[src/rtl/gtech_evt_capture5.sv]
// gtech_evt_capture5: five-channel event capture with sticky pend/ovf flags, clear/mask ports, masked outputs Z*=PEND&~MSK
module gtech_evt_capture5 #(
  parameter bit         EDGE    = 1'b1,
  parameter logic [4:0] MSK_RST = 5'b11111
) (
  input  logic       CLK,
  input  logic       RST,
  input  logic       A,
  input  logic       B,
  input  logic       C,
  input  logic       D,
  input  logic       E,
  input  logic       CLR,
  input  logic [4:0] CLR_SEL,
  input  logic       MSK_WE,
  input  logic [4:0] MSK_D,
  output logic       ZA,
  output logic       ZB,
  output logic       ZC,
  output logic       ZD,
  output logic       ZE,
  output logic [4:0] PEND,
  output logic [4:0] OVF,
  output logic [4:0] MSK
);
  logic [4:0] in_w, evt, clr;
  logic [4:0] prev_q, prev_d, pend_q, pend_d, ovf_q, ovf_d, msk_q, msk_d;
  always_comb begin
    in_w   = {E, D, C, B, A};
    evt    = EDGE ? (in_w & ~prev_q) : in_w;
    clr    = {5{CLR}} & CLR_SEL;
    prev_d = in_w;
    pend_d = evt | (pend_q & ~clr);
    ovf_d  = (evt & pend_q & ~clr) | (ovf_q & ~clr);
    msk_d  = MSK_WE ? MSK_D : msk_q;
  end
  always_ff @(posedge CLK) begin
    if (RST) begin
      prev_q <= '0;
      pend_q <= '0;
      ovf_q  <= '0;
      msk_q  <= MSK_RST;
    end else begin
      prev_q <= prev_d;
      pend_q <= pend_d;
      ovf_q  <= ovf_d;
      msk_q  <= msk_d;
    end
  end
  assign {ZE, ZD, ZC, ZB, ZA} = pend_q & ~msk_q;
  assign PEND = pend_q;
  assign OVF  = ovf_q;
  assign MSK  = msk_q;
endmodule

[config.mk]
export PLATFORM = asap7
export DESIGN_NAME = gtech_evt_capture5
export DESIGN_NICKNAME = d
export VERILOG_FILES = /design/src/rtl/gtech_evt_capture5.sv
export SDC_FILE = /design/constraint.sdc
export NUM_CORES = 1
export LEC_CHECK = 0
export BUFFER_PORTS_ARGS = -buffer_cell BUFx2_ASAP7_75t_R
export CORE_MARGIN = 2.5
export CORE_UTILIZATION = 43
export CORNER = WC
export CTS_CLUSTER_SIZE = 16
export DETAILED_ROUTE_END_ITERATION = 16
export PLACE_DENSITY = 0.73
export SLEW_MARGIN = 20
export SYNTH_ARGS = -nofsm -noshare
export SYNTH_HDL_FRONTEND = slang
export SYNTH_SLANG_ARGS = --single-unit
[constraint.sdc]
# times in ps, capacitances in fF
create_clock -name CLK -period 220 [get_ports CLK]
set_input_delay 22 -clock CLK [delete_from_list [all_inputs] [get_ports CLK]]
set_output_delay 22 -clock CLK [all_outputs]
set_load 2 [all_outputs]
==> results of run 1 <==
routing by layer:
layer | track usage | part of all wire | up-vias
M2 | 0.0569 | 0.33 | 456
M5 | 0.0192 | 0.082 | 0
M4 | 0.0285 | 0.14 | 23
M6 | 0 | 0 | 0
M7 | 0 | 0 | -
M3 | 0.0643 | 0.44 | 52
M1 | - | - | 410
worst max-delay path, stage by stage, from the launching register on:
cell      delay (ps)
DFFHQNx1          93
INVx1             24
AND2x2            34
BUFx6f            24
stage by stage:
step	setup WS, ps	hold WS [ps]	util
CTS	-46.0	2.28	0.711
detailed placement	22.3	63.1	0.598
global placement	26.3	62.1	0.598
global route	-55.1	1.29	0.733
finish	-44.4	1.65	0.733
floorplan	24.9	33.0	-
sequential cells by signal (all words and copies together) (netlist names):
name    cells
MSK         5
OVF         5
PEND        5
prev_q      5
cell families after synthesis:
family | share of synthesized area
AOI/OAI and AO/OA | 0.172
DFF | 0.494
buffers and inverters | 0.133
and+or+nand+nor | 0.200
power by group through the flow:
stage | logic (W) | clock network [W] | registers (W)
2_1_floorplan | 0.0000207 | 0 | 0.0000956
3_3_place_gp | 0.0000297 | 0 | 0.0000959
3_5_place_dp | 0.0000299 | 0 | 0.0000960
4_1_cts | 0.0000401 | 0.0000437 | 0.0000922
5_1_grt | 0.0000448 | 0.0000462 | 0.0000925
6_report | 0.0000424 | 0.0000431 | 0.0000922
how the worst min path moves through the flow:
stage,start,endpoint
after global placement,D,prev_q[3]$_SDFF_PP0_
after detailed placement,D,prev_q[3]$_SDFF_PP0_
final,CLR,OVF[4]$_SDFF_PP0_
after floorplan,A,prev_q[0]$_SDFF_PP0_
after CTS,CLR,OVF[4]$_SDFF_PP0_
after global routing,CLR,OVF[1]$_SDFF_PP0_
what timing repair did:
action | CTS | global route
pin swaps | 1 | 3
hold buffers | 11 | 0
gates resized for setup | 27 | 6
cloned | 0 | 0
setup buffers | 13 | 6
hold endpoints to repair | 17 | 0
endpoints found under the setup margin | 20 | 23
cell usage after synthesis:
cell type,n,share of area
AND2x2,11,0.082
AND3x1,4,0.030
OA21x2,5,0.043
AO21x1,5,0.037
BUFx12f,1,0.022
NAND2x1,5,0.037
BUFx3,4,0.030
OAI22x1,1,0.012
INVx1,12,0.044
OR2x2,4,0.030
DFFHQNx1,20,0.49
AOI21x1,4,0.040
NOR2x1,2,0.015
OR3x1,1,0.0074
BUFx6f,1,0.012
INVx2,5,0.025
AO32x1,4,0.040
cell type report:
class	count	area (um^2)	area share
Inverter	17	0.816	0.0442
Clock buffer	4	0.335	0.0182
Multi-Input combinational cell	46	4.45	0.241
Tap cell	36	1.05	0.0569
Timing Repair Buffer	69	5.98	0.324
Sequential cell	20	5.83	0.316
==> results.cfg, run 1 <==
[pwr]
intPower_w = 0.000132
power_density_nw_per_um2 = 9630
power_frac_clock = 0.243
power_frac_comb = 0.239
leakage_nw = 269
seqPwrFrac = 0.519
power.total_w = 0.000178
vdd_drop_max_uv = 6250
power_switching_w = 0.0000454
power_switching_share = 0.256

[critical_path]
r2r_end = OVF[2]$_SDFF_PP0_
startpoint = PEND[3]$_SDFF_PP0_
path_class = reg -> out
ff2ff_path_depth = 4
crit_fanout = 2
crit_required_ps = 198
startpoint_type = flip-flop
crit_path_end = ZD
cp.arrival_ps = 242
reg2reg_from = PEND[2]$_SDFF_PP0_
reg2reg_slack_ps = 1
end_kind = primary output

[routing]
drc = 0
via_count = 941
drtIter0Drc = 11
wl_m4_um = 40
firstDrtPassIters = 2
drtAntennaViolNets = 0
routedWlPerCell_um = 1.53
finalWirelength_um = 293
vias_per_cell = 4.90
wl_m3_um = 130
drt-m2-wl_um = 97

[die]
dieArea_um2 = 105
rows = 18
initial_core_util = 0.468
die_x_um = 10.2
ioPinCount = 39
die_h_um = 10.2
core-area_um2 = 25.2

[sta]
fmax_ghz = 3.78
tns_ps = -435
slew_headroom = 0.718
finalMaxSlewViolations = 0
skew_ps = 0.248
finalCritPeriodShare = 1.20
setup-violations-final = 20
min_period_ps = 264
finalHoldViolCount = 0
worst_slack_ps = -44.4
rsz0062_at_grt = true
tightest_slew_ps = 90.3

[global_route]
grt_pass1_vias = 955
grt_pass1_wl_um = 441
grt_use_total = 0.0341
grt_max_degree = 12
overflow = 0

[run]
maxCapViolCount = 0

[finish]
final_cells = 192
fill_cells = 149
layout.nets = 176
final_cell_mix = BUFx2, DFFHQNx1, BUFx3, INVx1
final_common_cell = BUFx2
syn2layout_area_growth_pct = 56.5
antenna_cells = 0
final_area_um2 = 18.5
drive_gt1_frac = 0.628

[logic_synthesis]
synth.ff_latch_count = 20
synth_fp_nets = 108
yosysWarnings = 1
synthesis.instances = 89
synth_cell_types = 17
syn-cell-area_um2 = 11.8
avgSynthCellArea_um2 = 0.133
seq_area_frac_synth = 0.494

[outcome]
status = complete, but fails checks
violations = negative setup slack

[clocking]
cts_max_level = 1
clock_sinks = 20
insertion_delay_ps = 68
clock_path_buffers = 2
cts-root-buf = BUFx2
clkTransAtPathRegs_ps = 54
cts_tree = built
cts_made_buffers = 3

[worst_hold_path]
holdCritPathClass = in -> reg
min_path_cells = 3

[placement]
io_buffer_count = 38
place_hpwl_um = 229
place_area_um2 = 15.1
dp.cells = 159
gp_routability_congestion = 0.461
No activity file was read; power rests on OpenSTA's default activity.
==> run 2: changes to the inputs <==
GPL_TIMING_DRIVEN = 0   (was unset)
==> results.cfg, run 2 (synthesized netlist as in run 1, its figures left out) <==
[placement]
place_ws_ps = 10.4
dp.cells = 162
gp_routability_congestion = 0.490
place_hpwl_um = 233
io_buffer_count = 37

[routing]
drtIter0Drc = 22
finalWirelength_um = 305
vias_per_cell = 5.05
drc = 0
drtAntennaViolNets = 0
firstDrtPassIters = 2
routedWlPerCell_um = 1.55
via_count = 994

[sta]
finalMaxSlewViolations = 0
finalCritPeriodShare = 1.26
tns_ps = -476
finalHoldViolCount = 0
skew_ps = 5.53
min_period_ps = 278
fmax_ghz = 3.60
rsz0062_at_grt = true
setup-violations-final = 22
slew_headroom = 0.730
worst_slack_ps = -57.9
tightest_slew_ps = 86.4

[clocking]
insertion_delay_ps = 68
cts_made_buffers = 3
cts_max_level = 1
clkTransAtPathRegs_ps = 51
cts_tree = built
cts-root-buf = BUFx2
clock_sinks = 20
clock_path_buffers = 2

[critical_path]
cp.arrival_ps = 256
reg2reg_slack_ps = -19
startpoint_type = flip-flop
end_kind = primary output
ff2ff_path_depth = 5
crit_required_ps = 198
path_class = reg -> out
crit_fanout = 3

[worst_hold_path]
holdCritPathClass = in -> reg
min_path_cells = 3

[pwr]
power_switching_w = 0.0000454
intPower_w = 0.000130
power.total_w = 0.000175
seqPwrFrac = 0.527
leakage_nw = 286
power_density_nw_per_um2 = 9120
power_frac_comb = 0.271
vdd_drop_max_uv = 4540
power_frac_clock = 0.203
power_switching_share = 0.259

[global_route]
grt_pass1_vias = 945
grt_max_degree = 11
overflow = 0
grt_use_total = 0.0364
grt_pass1_wl_um = 470

[finish]
final_common_cell = BUFx2
final_cells = 197
layout.nets = 182
syn2layout_area_growth_pct = 62.8
final_cell_mix = BUFx2, DFFHQNx1, BUFx3, INVx1, BUFx6f
final_util = 0.762
drive_gt1_frac = 0.640
antenna_cells = 0

[die]
rows = 18
core-area_um2 = 25.2
initial_core_util = 0.468
ioPinCount = 39
die_h_um = 10.2
dieArea_um2 = 105
die_x_um = 10.2

[outcome]
status = complete, but fails checks
violations = negative setup slack

[run]
maxCapViolCount = 0
## run 2: worst paths after layout
| kind | start | endpoint |
|---|---|---|
| worst max-delay path | PEND[3]$_SDFF_PP0_ | ZD |
| worst min register to register | prev_q[4]$_SDFF_PP0_ | PEND[4]$_SDFF_PP0_ |
| worst max register to register | PEND[4]$_SDFF_PP0_ | OVF[4]$_SDFF_PP0_ |
| worst min-delay path | RST | PEND[4]$_SDFF_PP0_ |
## run 2: per-stage QoR
stage | hold slack (ps) | area (um^2)
final | 2.60 | 19.2
after global routing | 2.95 | 19.2
after CTS | 7.04 | 18.6
after detailed placement | 62.6 | 15.5
after global placement | 62.4 | 15.5
after floorplan | 33.0 | 11.8
## run 2: area by class of cell
class                   instances  area [um^2]
flip-flops and latches         20         5.83
well taps                      36         1.05
fillers                       133         5.99
clock buffers                   3        0.219
multi-input cells              46         4.51
plain buffers                   5        0.671
repair buffers                 70         6.11
inverters                      17        0.816
## run 2: critical path, stage by stage, from the launching register on
cell	delay (ps)
DFFHQNx1	101
INVx1	27
AND2x2	35
BUFx6f	24
## run 2: routing by layer
layer  global-route usage  vias up  routed length [um]
M1                      -      421                   -
M2                 0.0648      496                 101
M3                 0.0687       50                 138
M4                 0.0253       27                  35
M5                 0.0208        0                  30
M6                      0        0                   0
M7                      0        -                   0
## run 2: power groups by stage
stage          Combinational, W   Clock, W  Sequential [W]
5_1_grt               0.0000498  0.0000381       0.0000926
3_3_place_gp          0.0000324          0       0.0000959
4_1_cts               0.0000450  0.0000353       0.0000924
6_report              0.0000474  0.0000355       0.0000923
2_1_floorplan         0.0000207          0       0.0000956
3_5_place_dp          0.0000329          0       0.0000959
## run 2: timing repair
| item | 4_1_cts | 5_1_grt |
|---|---|---|
| resized for setup | 32 | 3 |
| pin swaps | 2 | 3 |
| hold buffers | 17 | 0 |
| hold endpoints to repair | 11 | 0 |
| setup endpoints to repair | 20 | 25 |
| setup buffers | 10 | 7 |
==> run 3: changes to the inputs <==
PLACE_DENSITY = unset   (was 0.73)
PLACE_DENSITY_LB_ADDON = 0.08   (was unset)
clock period = 320 ps   (was 220 ps; I/O delays follow)
==> results.cfg, run 3 (synthesized netlist as in run 1, its figures left out) <==
[global_route]
grt_pass1_wl_um = 413
grt_pass1_vias = 870
grt_use_total = 0.0327
grt.busiest_layer = M3
grt_use_m2 = 0.0559
m4_usage = 0.0293
grt_util_m3 = 0.0574
grt_max_degree = 11
overflow = 0

[critical_path]
crit_required_ps = 288
crit_buf_inv = 2
max_stage_delay_ps = 100
r2r_end = OVF[2]$_SDFF_PP0_
critPathSlowestCell = DFFHQNx1
path_class = reg -> out
startpoint_type = flip-flop
crit_fanout = 3
critical-path-top-delay-family = flip-flops
cp.arrival_ps = 256
reg2reg_from = PEND[2]$_SDFF_PP0_
reg2reg_slack_ps = 128
ff2ff_path_depth = 3
end_kind = primary output
cp_cell_sequence = INVx1 -> AND2x2 -> BUFx2

[die]
rows = 18
die_x_um = 10.2
ioPinCount = 39
dieArea_um2 = 105
die_h_um = 10.2
initial_core_util = 0.468
core-area_um2 = 25.2

[pwr]
power_switching_share = 0.255
power_frac_clock = 0.211
power_frac_comb = 0.218
seqPwrFrac = 0.571
vdd_drop_max_uv = 3240
power_switching_w = 0.0000284
power_density_nw_per_um2 = 6670
intPower_w = 0.0000829
leakage_nw = 209

[finish]
layout.nets = 163
final_cells = 178
syn2layout_area_growth_pct = 41.7
fill_cells = 155
final_util = 0.663
multiInputGateArea_um2 = 4.39
antenna_cells = 0
final_cell_mix = BUFx2, DFFHQNx1, INVx1, AND2x2
drive_gt1_frac = 0.592
final_area_um2 = 16.7
final_common_cell = BUFx2
seqCellArea_um2 = 5.83

[routing]
vias_per_cell = 4.95
finalWirelength_um = 270
wl_m4_um = 39
routedWlPerCell_um = 1.52
via_count = 881
drtAntennaViolNets = 0
drt-m2-wl_um = 95
drtIter0Drc = 10
wl_m3_um = 110
drc = 0
firstDrtPassIters = 2

[outcome]
status = finished clean

[clocking]
cts_setup_buffers = 0
cts-root-buf = BUFx2
cts_max_level = 1
clkTransAtPathRegs_ps = 48
clock_sinks = 20
cts_tree = built
insertion_delay_ps = 66
ctsHoldBuffers = 13
cts_made_buffers = 3
clock_path_buffers = 2
cts_resized = 0

[sta]
finalHoldWorstSlack_ps = 6.84
tightest_slew_ps = 88.9
rsz0062_at_grt = false
finalHoldViolCount = 0
fmax_ghz = 3.48
slew_headroom = 0.722
min_period_ps = 288
setup-violations-final = 0
finalCritPeriodShare = 0.899
finalMaxSlewViolations = 0
skew_ps = 4.75
tns_ps = 0

[worst_hold_path]
min_to = PEND[3]$_SDFF_PP0_
hp-start = CLR_SEL[3]
holdCritPathClass = in -> reg
min_path_cells = 3

[run]
maxCapViolCount = 0

[placement]
place_area_um2 = 15.5
dp.cells = 162
gp_routability_congestion = 0.474
place_hpwl_um = 226
io_buffer_count = 37
==> run 3: changes by cell type in the layout (fill, tap and decap cells not counted), sizes merged <==
cell,change
BUF,-19
==> run 3: how the worst max path moves through the flow <==
stage | from | slack (ps) | depth (start not counted) | end
after floorplan | PEND[4]$_SDFF_PP0_ | 125 | 3 | OVF[4]$_SDFF_PP0_
after CTS | PEND[3]$_SDFF_PP0_ | 29 | 3 | ZD
final | PEND[3]$_SDFF_PP0_ | 32 | 3 | ZD
after global placement | RST | 101 | 4 | PEND[4]$_SDFF_PP0_
after global routing | PEND[3]$_SDFF_PP0_ | 19 | 3 | ZD
after detailed placement | RST | 101 | 4 | PEND[1]$_SDFF_PP0_
==> run 3: power groups by stage <==
| stage | Combinational [W] | Sequential (W) | Clock (W) |
|---|---|---|---|
| after floorplan | 0.0000143 | 0.0000658 | 0 |
| after global placement | 0.0000223 | 0.0000659 | 0 |
| after detailed placement | 0.0000225 | 0.0000660 | 0 |
| after CTS | 0.0000248 | 0.0000637 | 0.0000242 |
| after global routing | 0.0000258 | 0.0000638 | 0.0000253 |
| final | 0.0000243 | 0.0000636 | 0.0000235 |
==> run 3: layout make-up <==
type                            count  share of cell area
Sequential cell                    20               0.349
Multi-Input combinational cell     46               0.263
Timing Repair Buffer               50               0.218
Tap cell                           36              0.0628
Inverter                           17              0.0489
Buffer                              6              0.0454
Clock buffer                        3              0.0131
==> run 3: routing by layer <==
layer	part of all wire	vias to the layer above
M1	-	383
M2	0.35	424
M3	0.41	48
M4	0.14	26
M5	0.093	0
M6	0	0
M7	0	-
==> run 3: metrics by stage <==
step	setup WS, ps	power, W
final	32.4	0.000111
after global placement	101	0.0000883
after floorplan	125	0.0000801
after detailed placement	101	0.0000885
after CTS	28.7	0.000113
after global routing	19.4	0.000115
==> run 3: tightest hold or removal path: stages <==
cell and delay, ps:
BUFx2 19, AO21x1 33, OAI22x1 16
